--- config.mk ---
export PLATFORM = ihp-sg13g2
export DESIGN_NAME = icache
export DESIGN_NICKNAME = d
export VERILOG_FILES = /design/src/rtl/icache.sv
export SDC_FILE = /design/constraint.sdc
export NUM_CORES = 1
export LEC_CHECK = 0
export ABC_AREA = 1
export BUFFER_PORTS_ARGS = -buffer_cell sg13g2_buf_1
export CORE_MARGIN = 24
export CORE_UTILIZATION = 59
export CTS_CLUSTER_DIAMETER = 120
export CTS_CLUSTER_SIZE = 8
export DETAILED_ROUTE_END_ITERATION = 8
export HOLD_SLACK_MARGIN = 0.15
export MAX_ROUTING_LAYER = Metal4
export PLACE_DENSITY = 0.88
export SYNTH_ARGS = -nofsm -noshare
export SYNTH_HDL_FRONTEND = slang
export SYNTH_SLANG_ARGS = --single-unit
--- constraint.sdc ---
create_clock -name CLK -period 2.3 [get_ports CLK]
set_input_delay 0.115 -clock CLK [delete_from_list [all_inputs] [get_ports CLK]]
set_output_delay 0.115 -clock CLK [all_outputs]
set_load 0.02 [all_outputs]
--- src/rtl/icache.sv ---
// ============================================================================
// Module   : icache
// Purpose  : Direct-mapped, one-word-per-line, read-only instruction cache
//            with same-cycle hits, a two-state refill FSM and a miss counter.
// Revision : 1.0 - initial release
// ============================================================================
`default_nettype none

module icache #(
  parameter int SETS = 16
) (
  input  logic        CLK,
  input  logic        nRST,
  input  logic        imemREN,
  input  logic [31:0] imemaddr,
  output logic        ihit,
  output logic [31:0] imemload,
  output logic        iREN,
  output logic [31:0] iaddr,
  input  logic        iwait,
  input  logic [31:0] iload,
  output logic [31:0] miss_count
);

  localparam int IDX_W = $clog2(SETS);
  localparam int TAG_W = 32 - IDX_W - 2;

  typedef enum logic [0:0] {
    IDLE  = 1'b0,
    FETCH = 1'b1
  } state_t;

  state_t               r_state;
  state_t               w_next_state;
  logic [SETS-1:0]      r_valid;
  logic [TAG_W-1:0]     r_tag  [SETS];
  logic [31:0]          r_data [SETS];
  logic [31:2]          r_maddr;
  logic [31:0]          r_miss_count;

  logic [IDX_W-1:0]     w_idx;
  logic [TAG_W-1:0]     w_tag;
  logic [IDX_W-1:0]     w_fidx;
  logic [TAG_W-1:0]     w_ftag;
  logic                 w_match;
  logic                 w_start;
  logic                 w_fill;
  logic                 w_unused;

  assign w_idx    = imemaddr[IDX_W+1:2];
  assign w_tag    = imemaddr[31:IDX_W+2];
  assign w_fidx   = r_maddr[IDX_W+1:2];
  assign w_ftag   = r_maddr[31:IDX_W+2];
  assign w_match  = r_valid[w_idx] && (r_tag[w_idx] == w_tag);
  assign w_unused = &{1'b0, imemaddr[1:0]};

  assign imemload   = r_data[w_idx];
  assign miss_count = r_miss_count;

  always_ff @(posedge CLK) begin
    if (!nRST) begin
      r_state      <= IDLE;
      r_valid      <= '0;
      r_maddr      <= '0;
      r_miss_count <= '0;
    end else begin
      r_state <= w_next_state;
      if (w_start) begin
        r_maddr      <= imemaddr[31:2];
        r_miss_count <= r_miss_count + 32'd1;
      end
      if (w_fill) begin
        r_valid[w_fidx] <= 1'b1;
      end
    end
  end

  // Line payload carries no reset; the valid bit alone qualifies it.
  always_ff @(posedge CLK) begin
    if (nRST && w_fill) begin
      r_tag[w_fidx]  <= w_ftag;
      r_data[w_fidx] <= iload;
    end
  end

  always_comb begin
    w_next_state = r_state;
    ihit         = 1'b0;
    iREN         = 1'b0;
    iaddr        = 32'd0;
    w_start      = 1'b0;
    w_fill       = 1'b0;
    case (r_state)
      IDLE: begin
        ihit = nRST && imemREN && w_match;
        if (imemREN && !w_match) begin
          w_start      = 1'b1;
          w_next_state = FETCH;
        end
      end
      FETCH: begin
        // Refill always finishes to the latched address; no abort path.
        iREN  = nRST;
        iaddr = {r_maddr, 2'b00};
        if (!iwait) begin
          w_fill       = 1'b1;
          w_next_state = IDLE;
        end
      end
      default: w_next_state = IDLE;
    endcase
  end

endmodule

`default_nettype wire

--- ihp-sg13g2_excerpts/config.mk ---
# From ihp-sg13g2/config.mk (excerpt)
# A value set with ?= is a default, which the design's own settings replace.
export DONT_USE_CELLS += \
sg13g2_lgcp_1 \
sg13g2_sighold \
sg13g2_slgcp_1 \
sg13g2_dfrbp_2
export IO_PLACER_V ?= Metal2
export IO_PLACER_H ?= Metal3
export CORE_MARGIN ?= 17.5
export PLACE_DENSITY ?= 0.65
export MIN_ROUTING_LAYER    ?= Metal2
export MAX_ROUTING_LAYER    ?= Metal5
--- ihp-sg13g2_excerpts/tech.lef ---
# From ihp-sg13g2/lef/sg13g2_tech.lef (excerpt)
LAYER Metal2
  TYPE ROUTING ;
  DIRECTION VERTICAL ;
  PITCH 0.48 ;
  WIDTH 0.20 ;
END Metal2
LAYER Metal3
  TYPE ROUTING ;
  DIRECTION HORIZONTAL ;
  PITCH 0.42 ;
  WIDTH 0.20 ;
END Metal3
LAYER Metal4
  TYPE ROUTING ;
  DIRECTION VERTICAL ;
  PITCH 0.48 ;
  WIDTH 0.20 ;
END Metal4
LAYER Metal5
  TYPE ROUTING ;
  DIRECTION HORIZONTAL ;
  PITCH 0.42 ;
  WIDTH 0.20 ;
END Metal5
# From ihp-sg13g2/lef/sg13g2_stdcell.lef (excerpt)
SITE CoreSite
  CLASS CORE ;
  SIZE 0.48 BY 3.78 ;
END CoreSite
--- ihp-sg13g2_excerpts/setRC.tcl ---
# From ihp-sg13g2/setRC.tcl (excerpt)
# Resistance in kohm and capacitance in pF, per um of wire. Final timing uses extracted values instead.
set_layer_rc -layer Metal2 -resistance 2.53519E-03 -capacitance 1.69121E-04
set_layer_rc -layer Metal3 -resistance 1.54329E-03 -capacitance 1.82832E-04
set_layer_rc -layer Metal4 -resistance 6.31424E-04 -capacitance 1.66454E-04
set_layer_rc -layer Metal5 -resistance 6.84051E-04 -capacitance 8.57431E-05
set_wire_rc -signal -resistance 2.07259E-03 -capacitance 1.73072E-04
set_wire_rc -clock -resistance 2.48603E-03 -capacitance 1.44812E-04
--- ihp-sg13g2_excerpts/cells.lib ---
/* Excerpt of the cell library that the flow read, with its values unchanged. Cells: for some kinds
   of gate, the type with the most total area after synthesis of the first run. Some cells of the
   worst setup path after synthesis of the first run are included. Delay tables are given for some
   arcs of that path. Everything else is left out. */
/* ihp-sg13g2/lib/sg13g2_stdcell_typ_1p20V_25C.lib */
library (sg13g2_stdcell_typ_1p20V_25C) {
  delay_model : table_lookup;
  capacitive_load_unit (1,pf);
  leakage_power_unit : "1pW";
  time_unit : "1ns";
  voltage_unit : "1V";
  input_threshold_pct_fall : 50;
  input_threshold_pct_rise : 50;
  nom_temperature : 25;
  nom_voltage : 1.2;
  output_threshold_pct_fall : 50;
  output_threshold_pct_rise : 50;
  slew_lower_threshold_pct_fall : 20;
  slew_lower_threshold_pct_rise : 20;
  slew_upper_threshold_pct_fall : 80;
  slew_upper_threshold_pct_rise : 80;
  operating_conditions (sg13g2_stdcell_typ_1p20V_25C) {
    process : 1;
    temperature : 25;
    voltage : 1.2;
  }
  lu_table_template (TIMING_DELAY_7x7ds1) {
    variable_1 : input_net_transition;
    variable_2 : total_output_net_capacitance;
  }
  cell (sg13g2_a21oi_1) {
    area : 9.072;
    cell_leakage_power : 114.477;
    pin (Y) {
      direction : "output";
      function : "!((A1*A2)+B1)";
    }
    pin (A1) {
      direction : "input";
      capacitance : 0.00301392;
    }
    pin (A2) {
      direction : "input";
      capacitance : 0.00304949;
    }
    pin (B1) {
      direction : "input";
      capacitance : 0.00287829;
    }
  }
  cell (sg13g2_buf_8) {
    area : 23.5872;
    pin (X) {
      direction : "output";
      function : "A";
      timing () {
        related_pin : "A";
        timing_sense : positive_unate;
        timing_type : combinational;
        cell_rise (TIMING_DELAY_7x7ds1) {
          index_1 ("0.0186, 0.0966, 0.174, 0.3294, 0.6408, 1.263, 2.5074");
          index_2 ("0.001, 0.1872, 0.312, 0.5184, 0.864, 1.44, 2.4");
          values ( \
            "0.0558704, 0.128711, 0.172578, 0.244419, 0.365035, 0.565099, 0.898737", \
            "0.0936785, 0.167695, 0.211413, 0.283443, 0.403843, 0.604508, 0.938082", \
            "0.118276, 0.194256, 0.23788, 0.309986, 0.430223, 0.630608, 0.964049", \
            "0.153844, 0.234287, 0.277558, 0.348997, 0.468887, 0.668695, 1.00243", \
            "0.202884, 0.292883, 0.335451, 0.406911, 0.526009, 0.725633, 1.05896", \
            "0.269509, 0.377137, 0.419155, 0.489546, 0.608051, 0.806617, 1.13888", \
            "0.359444, 0.487487, 0.536873, 0.606497, 0.725066, 0.923544, 1.25452" \
          );
        }
      }
    }
    pin (A) {
      direction : "input";
      capacitance : 0.00856578;
    }
  }
  cell (sg13g2_dfrbpq_1) {
    area : 48.9888;
    cell_leakage_power : 510.516;
    pin (Q) {
      direction : "output";
      function : "IQ";
    }
    pin (CLK) {
      direction : "input";
      capacitance : 0.00276968;
    }
    pin (D) {
      direction : "input";
      capacitance : 0.00141962;
    }
    pin (RESET_B) {
      direction : "input";
      capacitance : 0.00508666;
    }
    ff (IQ,IQN) {
      clear : "RESET_B'";
      clocked_on : "CLK";
      next_state : "D";
    }
  }
  cell (sg13g2_nand2_1) {
    area : 7.2576;
    cell_leakage_power : 81.2456;
    pin (Y) {
      direction : "output";
      function : "!(A*B)";
    }
    pin (A) {
      direction : "input";
      capacitance : 0.00288593;
    }
    pin (B) {
      direction : "input";
      capacitance : 0.00297812;
    }
  }
  cell (sg13g2_nand2_2) {
    area : 10.8864;
    pin (Y) {
      direction : "output";
      function : "!(A*B)";
      timing () {
        related_pin : "B";
        timing_sense : negative_unate;
        timing_type : combinational;
        cell_rise (TIMING_DELAY_7x7ds1) {
          index_1 ("0.0186, 0.0966, 0.174, 0.3294, 0.6408, 1.263, 2.5074");
          index_2 ("0.001, 0.0468, 0.078, 0.1296, 0.216, 0.36, 0.6");
          values ( \
            "0.0246127, 0.0903247, 0.133784, 0.205462, 0.325464, 0.525477, 0.858124", \
            "0.0487727, 0.133504, 0.17829, 0.250165, 0.370137, 0.570481, 0.902809", \
            "0.0611994, 0.168046, 0.21761, 0.292105, 0.412426, 0.612261, 0.945095", \
            "0.0776601, 0.22231, 0.28416, 0.370306, 0.49817, 0.700453, 1.03333", \
            "0.0970966, 0.301209, 0.384331, 0.496352, 0.649772, 0.871069, 1.21215", \
            "0.117837, 0.402762, 0.52099, 0.672913, 0.87744, 1.15228, 1.53852", \
            "0.135257, 0.528177, 0.697817, 0.918504, 1.20165, 1.57283, 2.06489" \
          );
        }
      }
    }
    pin (A) {
      direction : "input";
      capacitance : 0.00559162;
    }
    pin (B) {
      direction : "input";
      capacitance : 0.00571313;
    }
  }
  cell (sg13g2_nor3_2) {
    area : 16.3296;
    pin (Y) {
      direction : "output";
      function : "!(A+B+C)";
      timing () {
        related_pin : "C";
        timing_sense : negative_unate;
        timing_type : combinational;
        cell_rise (TIMING_DELAY_7x7ds1) {
          index_1 ("0.0186, 0.0966, 0.174, 0.3294, 0.6408, 1.263, 2.5074");
          index_2 ("0.001, 0.0468, 0.078, 0.1296, 0.216, 0.36, 0.6");
          values ( \
            "0.0462979, 0.253526, 0.390759, 0.617562, 0.997037, 1.62928, 2.68308", \
            "0.0695274, 0.282839, 0.420789, 0.648393, 1.02916, 1.66096, 2.71514", \
            "0.0837911, 0.313448, 0.451341, 0.678827, 1.05892, 1.69223, 2.74592", \
            "0.103388, 0.372808, 0.514885, 0.74282, 1.1224, 1.75539, 2.80949", \
            "0.131708, 0.469908, 0.631673, 0.872589, 1.25616, 1.88833, 2.94145", \
            "0.171893, 0.606864, 0.806901, 1.08925, 1.50625, 2.1514, 3.20189", \
            "0.229713, 0.794729, 1.05377, 1.40776, 1.91268, 2.63493, 3.73142" \
          );
        }
      }
    }
    pin (A) {
      direction : "input";
      capacitance : 0.00575969;
    }
    pin (B) {
      direction : "input";
      capacitance : 0.0057518;
    }
    pin (C) {
      direction : "input";
      capacitance : 0.00557185;
    }
  }
  cell (sg13g2_o21ai_1) {
    area : 9.072;
    cell_leakage_power : 126.64;
    pin (Y) {
      direction : "output";
      function : "!((A1+A2)*B1)";
    }
    pin (A1) {
      direction : "input";
      capacitance : 0.00337155;
    }
    pin (A2) {
      direction : "input";
      capacitance : 0.0033406;
    }
    pin (B1) {
      direction : "input";
      capacitance : 0.00320963;
    }
  }
}
The excerpt's cells in the synthesized netlist of the first run
{ "synth_cells_by_type": {"columns": ["cell_type", "count", "total_area_um2"], "rows": [
  ["dfrbpq_1", 1007, 49331.7],
  ["o21ai_1", 1250, 11340.0],
  ["nand2_1", 1255, 9108.3],
  ["a21oi_1", 435, 3946.3],
  ["nor3_2", 4, 65.3],
  ["nand2_2", 3, 32.7],
  ["buf_8", 1, 23.6],
  ["other types (23)", 1786, 13952.3],
  ["total", 5741, 87800.2]
]} }

Slew, load and delay along the worst setup path after synthesis of the first run
Ideal clock, no wire load.
{ "synth_launch": {"path_type": "register to register", "launch_clk_at_ns": 0.0000} }
{ "synth_path_arcs": {"columns": ["cell_type", "pins", "edges", "input_slew_ns", "output_load_pF", "arc_delay_ns"], "rows": [
  ["dfrbpq_1", "CLK->Q", "rise->rise", 0.0000, 0.0287, 0.2272],
  ["buf_8", "A->X", "rise->rise", 0.1244, 0.0152, 0.1082],
  ["nand2_2", "A->Y", "rise->fall", 0.0263, 0.0087, 0.0470],
  ["nor2_2", "A->Y", "fall->rise", 0.0492, 0.0179, 0.1011],
  ["nand3_1", "A->Y", "rise->fall", 0.0958, 0.0127, 0.1461],
  ["nor3_2", "C->Y", "fall->rise", 0.1344, 0.0106, 0.1227],
  ["nand4_1", "A->Y", "rise->fall", 0.1172, 0.0127, 0.1874],
  ["nor3_2", "C->Y", "fall->rise", 0.1812, 0.0107, 0.1336],
  ["nand3_1", "A->Y", "rise->fall", 0.1244, 0.0036, 0.0928],
  ["buf_4", "A->X", "fall->fall", 0.0718, 0.0162, 0.0986],
  ["nor3_2", "C->Y", "fall->rise", 0.0291, 0.0169, 0.1216],
  ["nand3_1", "A->Y", "rise->fall", 0.1418, 0.0036, 0.0969],
  ["buf_4", "A->X", "fall->fall", 0.0748, 0.0215, 0.1037],
  ["nor3_2", "C->Y", "fall->rise", 0.0330, 0.0081, 0.0830],
  ["nand3_1", "A->Y", "rise->fall", 0.0970, 0.0055, 0.0990],
  ["nand2_2", "B->Y", "fall->rise", 0.0814, 0.0057, 0.0524],
  ["nand2_2", "A->Y", "rise->fall", 0.0371, 0.0059, 0.0439],
  ["a21oi_2", "A1->Y", "fall->rise", 0.0335, 0.0014, 0.0486]
]} }
{ "synth_capture": {"arrival_ns": 1.9139, "required_time_ns": 2.1755, "path_slack_ns": 0.2616} }

==> flow_summary_export.csv, run 1 <==
group,metric,value,unit
run_status,outcome,"finished with violations",
run_status,violations,"max-fanout violations, negative setup slack",
worst_setup_path,worst-path-max-fanout,8,
yosys,synth_top_area_share,56.2,%
global_routing,grt_first_pass_wirelength,334000,um
timing,drv_slew,0,
job,cap_violations,0,
timing,rsz0062_at_grt,"yes",
yosys,ys_ff_latch,1007,
global_routing,grt_max_degree,17,
global_routing,grt_pass1_vias,45300,
yosys,ys_warn_count,1,
clocking,numCtsBuffers,176,
yosys,yosysTopAreaCell,"dfrbpq_1",
pwr,combinationalPowerShare,6.5,%
timing,setup_viol,1,
floorplanning,core_area,147000,sq um
floorplanning,num_tap_cells,0,
clocking,clk_latency,0.41,ns
route,num_vias,48400,
yosys,yosys-top-cells-count,"nand2_1, o21ai_1, dfrbpq_1",
global_routing,antenna_found_initial,0,
worst_setup_path,crit_top_cell,"buf_2",
worst_setup_path,path_cells,"buf_2 -> buf_4 -> buf_2 -> buf_1 -> nand3_1 -> a22oi_1 -> nand2_1 -> nand2_2 -> xor2_1 -> nand4_1 -> buf_2 -> nor4_2 -> nand2_2 -> nor3_2 -> buf_2",
route,detail-route-antenna-nets,0,
placed_design,gp_congestion,0.625,
worst_setup_path,arrival,2.20,ns
timing,period_needed,2.32,ns
clocking,cts_sinks,1007,
timing,min_period_over_period,101,%
clocking,ctsLongestPathBuffers,4,
worst_setup_path,critPathKind,"input pin to primary output",
clocking,htreeDepth,5,
pwr,p_seq_share,56.6,%
pwr,p_switching,0.00809,W
placed_design,dp_cells,7259,
route,viasPerCell,6.45,
timing,fmax,431,MHz
floorplanning,die-area,188000,sq um
final_layout,drive_gt1_share,5.57,%
worst_setup_path,required,2.18,ns
final_layout,synthToLayoutAreaGrowth,24.2,%
clocking,path_clk_slew,0.02,ns
clocking,root_buffer,"buf_16",
placed_design,port_buffers,161,
worst_setup_path,critical-path-max-stage-delay,0.25,ns
route,dr.pass1.iters,5,
final_layout,nets,7568,
worst_setup_path,crit_family,"simple AND/OR/NAND/NOR gates",
timing,drv_fanout,1,
pwr,peakVddDrop,9400,uV
route,drc,0,
placed_design,place_hpwl,149000,um
final_layout,post-route-util,74.1,%
timing,worst_slack,-0.0186,ns
timing,hold_viol,0,
floorplanning,die_w,434,um
floorplanning,die_h,434,um
worst_setup_path,critPathSlowestCell,"nand4_1",
clocking,cts_tree,"built",
timing,skew,0.0126,ns
global_routing,grt-ovfl-total,0,
yosys,synth_area_per_cell,15.3,sq um
pwr,powerDensity,420,nW/um^2
yosys,synth_most_common_cell,"nand2_1",
route,totalWireLength,220000,um
final_layout,num-fill-cells,5657,
pwr,p_clk_share,36.8,%
timing,relSlewSlack,73.3,%
yosys,syn_area,87800,sq um
pwr,power_leakage,3220,nW
min_path,hold_path_class,"input pin to register",
timing,tightest_slew,0.670,ns
floorplanning,io_pins,166,
final_layout,fin_cells,7501,
worst_setup_path,startpoint_type,"input pin",
pwr,swShare,17.6,%
yosys,ys_types,30,
yosys,synth_cells,5741,
pwr,p_int,0.0377,W
worst_setup_path,crit_buf_inv,6,
yosys,synth_top_flop_cell,"dfrbpq_1",
route,drt_iter0_markers,4497,
floorplanning,core.rowCount,101,
yosys,synth.area.top_cells,"dfrbpq_1, o21ai_1, nand2_1, nand3_1, a21oi_1",
final_layout,diodes,0,
route,routedWlPerCell,29.4,um
worst_setup_path,cp-end-kind,"primary output",
floorplanning,start_util,59.7,%
yosys,ys_seq_area_share,56.2,%
global_routing,grt_use_total,20.2,%
-- power groups by stage --
stage                     clock [W]  sequential [W]  combinational (W)
final                        0.0169          0.0259            0.00300
after floorplan                   0          0.0259            0.00185
after detailed placement          0          0.0261            0.00267
after global routing         0.0174          0.0260            0.00330
after global placement            0          0.0260            0.00254
after CTS                    0.0168          0.0259            0.00286
-- cell families after synthesis --
logic type	Yosys count	share of synthesized area (%)
xor gates and xnor gates	34	0.562
and+or+nand+nor	2007	18.0
buffers and inverters	989	7.56
AOI/OAI and AO/OA	1702	17.6
DFF	1007	56.2
other	2	0.0165
-- cell usage in the layout, fill, tap and decap left out, drive strengths merged --
cell type	instances
xnor2	24
a22oi	11
a21o	4
nand3b	2
or2	2
tielo	2
xor2	10
nor3	13
and2	22
buf	1228
nand4	10
nand2	1258
dfrbpq	1007
tiehi	1007
dlygate4sd3	60
nor4	4
inv	454
a21oi	437
nand2b	121
nand3	478
o21ai	1250
nor2b	5
nor2	92
-- per-stage QoR --
step                total power (W)  worst slack [ns]  hold WS [ns]  setup TNS (ns)  cell area, sq um
floorplan                    0.0278             0.262         0.214               0             95100
global placement             0.0286            -0.403         0.274          -21.62             99700
detailed placement           0.0288            -0.461         0.279          -25.88             99700
CTS                          0.0456           -0.0257         0.161         -0.0281            109000
global route                 0.0467            -0.148         0.172          -0.173            109000
finish                       0.0458           -0.0186         0.196         -0.0186            109000
-- layout make-up --
cell class,instances,area [sq um],share of cell area [%]
repair buffers,1110,9900,9.08
multi-input cells,3743,31900,29.3
clock inverters,1,10.9,0.00998
inverters,453,2480,2.27
flip-flops and latches,1007,49300,45.2
clock buffers,178,8070,7.40
tie cells,1009,7320,6.71
-- state kept, by name (all words and copies together) (netlist names) --
signal / count
r_valid: 16
r_maddr: 30
r_tag: 416
r_state: 1
miss_count: 32
r_data: 512
-- routing by layer --
layer | vias up | wire (um) | global-route usage [%]
Metal5 | - | 0 | -
Metal4 | 0 | 26300 | 2.19
Metal3 | 3703 | 87900 | 20.9
Metal2 | 22500 | 106000 | 37.4
Metal1 | 22200 | - | -
-- worst paths after layout --
kind / start / endpoint / slack [ns] / depth (start not counted)
max: imemaddr[4] / ihit / -0.02 / 15
min: nRST / r_tag[3][8] / 0.20 / 5
max reg2reg: r_tag[1][10] / r_maddr[2] / 0.12 / 17
min reg2reg: r_tag[10][17] / r_tag[10][17] / 0.29 / 2
-- tightest hold or removal path, delay by kind of cell --
family | cells | cell delay (ns)
buf+inv | 1 | 0.09
compound gates | 1 | 0.06
simple gates | 3 | 0.29
-- what timing repair did --
action,4_1_cts,5_1_grt
hold buffers,60,0
setup endpoints to repair,56,158
setup buffers,3,3
endpoints found under the hold margin,390,0
pin swaps,7,11
resized for setup,38,37
Power figures use the tool's default switching activity.
==> run 2, diff against run 1 <==
--- a/config.mk
+++ b/config.mk
@@ -15,6 +15,7 @@
 export HOLD_SLACK_MARGIN = 0.15
 export MAX_ROUTING_LAYER = Metal4
 export PLACE_DENSITY = 0.88
+export SETUP_SLACK_MARGIN = 0.2
 export SYNTH_ARGS = -nofsm -noshare
 export SYNTH_HDL_FRONTEND = slang
 export SYNTH_SLANG_ARGS = --single-unit
==> run 2 against run 1 <==
  * The flow still finishes with violations (max-fanout violations, negative setup slack)
  * Final area rose by 1.3%
  * Global-route usage rose by 0.51 points
  * Sequential cell count did not move
  * First-iteration DRC count rose by 18%
  * Power rose by 0.68%
  * Final cell count rose by 0.29%
  * Count of clock-buffer cells in the layout did not move
  * Clock power barely moved
  * Non-clock buffer count rose by 22
  * Register-to-register slack got worse by 0.27 ns
  * Critical path depth rose by 10
  * Critical path type is now input pin to register
  * Critical endpoint is now miss_count[26]
  * Largest power group unchanged
==> flow_summary_export.csv, run 2 (synthesized netlist as in run 1, its figures left out) <==
group,metric,value,unit
run_status,outcome,"finished with violations",
run_status,violations,"max-fanout violations, negative setup slack",
route,viasPerCell,6.58,
worst_setup_path,crit_family,"buffers and inverters",
worst_setup_path,worst-path-max-fanout,8,
timing,drv_slew,0,
timing,relSlewSlack,78.9,%
global_routing,grt_use_total,20.7,%
global_routing,grt-ovfl-total,0,
clocking,numCtsBuffers,176,
clocking,htreeDepth,5,
global_routing,grt_first_pass_wirelength,342000,um
final_layout,diodes,0,
placed_design,gp_congestion,0.625,
timing,period_needed,2.46,ns
floorplanning,die_h,434,um
clocking,ctsLongestPathBuffers,4,
floorplanning,start_util,59.7,%
timing,worst_slack,-0.156,ns
pwr,powerDensity,418,nW/um^2
job,cap_violations,0,
timing,hold_viol,0,
route,num_vias,49500,
final_layout,post-route-util,75.1,%
timing,fmax,407,MHz
route,detail-route-antenna-nets,0,
global_routing,grt_pass1_vias,45900,
timing,tns,-5.87,ns
clocking,root_buffer,"buf_16",
clocking,cts_sinks,1007,
clocking,cts_tree,"built",
final_layout,top_register,"r_data",
final_layout,synthToLayoutAreaGrowth,25.8,%
clocking,path_clk_slew,0.03,ns
worst_setup_path,arrival,2.73,ns
min_path,hold_path_class,"input pin to register",
floorplanning,io_pins,166,
timing,skew,0.0121,ns
global_routing,antenna_found_initial,0,
route,totalWireLength,233000,um
timing,min_period_over_period,107,%
pwr,total_power,0.0461,W
route,routedWlPerCell,31.0,um
worst_setup_path,critPathKind,"input pin to register",
final_layout,num-fill-cells,5371,
placed_design,place_hpwl,149000,um
timing,drv_fanout,1,
final_layout,fin_cells,7523,
final_layout,drive_gt1_share,7.27,%
final_layout,final_cell_mix,"o21ai_1, nand2_1, tiehi",
clocking,clk_latency,0.41,ns
floorplanning,num_tap_cells,0,
final_layout,nets,7590,
timing,rsz0062_at_grt,"yes",
final_layout,final_common_cell,"o21ai_1",
final_layout,largest_register_ffs,512,
timing,setup_viol,63,
worst_setup_path,cp-end-kind,"register",
floorplanning,die_w,434,um
floorplanning,die-area,188000,sq um
global_routing,grt_max_degree,17,
placed_design,dp_cells,7259,
pwr,power_leakage,3210,nW
route,drt_iter0_markers,5322,
route,dr.pass1.iters,7,
worst_setup_path,startpoint_type,"input pin",
timing,whs,0.206,ns
pwr,peakVddDrop,10100,uV
floorplanning,core.rowCount,101,
timing,tightest_slew,0.529,ns
worst_setup_path,critPathSlowestCell,"nand4_1",
floorplanning,core_area,147000,sq um
final_layout,multi_input_area,32200,sq um
worst_setup_path,required,2.57,ns
final_layout,seqCellArea,49300,sq um
worst_setup_path,critical-path-max-stage-delay,0.27,ns
worst_setup_path,crit_buf_inv,13,
route,drc,0,
placed_design,port_buffers,161,
-- run 2: cell count changes in the layout (fill, tap and decap cells not counted), sizes merged --
cell  delta
buf     +22
-- run 2: repair_timing --
item	in CTS	in global routing
gates resized for setup	82	186
endpoints found under the hold margin	390	0
setup buffers	11	14
setup endpoints to repair	193	291
pin swaps	11	44
hold buffers	60	0
-- run 2: tightest hold or removal path: stages --
cell     delay (ns)
buf_1          0.09
nand2_1        0.09
nor2_2         0.10
nand4_1        0.11
o21ai_1        0.07
-- run 2: path summary, 6_finish.rpt --
path	from	to	slack, ns	cells after the start
max	imemaddr[2]	miss_count[26]	-0.16	25
min	nRST	r_tag[3][8]	0.21	5
max reg2reg	r_tag[1][10]	miss_count[26]	-0.15	20
min reg2reg	r_tag[10][17]	r_tag[10][17]	0.29	2
-- run 2: where the power goes --
group          total, W  internal, W  switching [W]
sequential       0.0260       0.0254       0.000536
combinational   0.00320      0.00114        0.00206
clock            0.0170       0.0113        0.00570
total            0.0461       0.0379        0.00829
-- run 2: layout make-up --
cell class	instances	area share [%]
flip-flops and latches	1007	44.7
multi-input cells	3743	29.1
repair buffers	1132	9.99
clock buffers	178	7.31
tie cells	1009	6.63
inverters	453	2.26
clock inverters	1	0.00985
-- run 2: routing by layer --
layer | GRT usage (%) | wire length [um] | part of all wire [%] | vias to the layer above
Metal5 | - | 0 | 0 | -
Metal4 | 2.74 | 32000 | 14 | 0
Metal3 | 21.2 | 90900 | 39 | 4262
Metal2 | 38.2 | 110000 | 47 | 23000
Metal1 | - | - | - | 22200
-- run 2: through the flow --
step	area, sq um	setup WS, ns
after floorplan	95100	0.262
after global placement	99700	-0.403
after detailed placement	99700	-0.461
after CTS	109000	-0.0684
after global routing	110000	-0.293
final	110000	-0.156
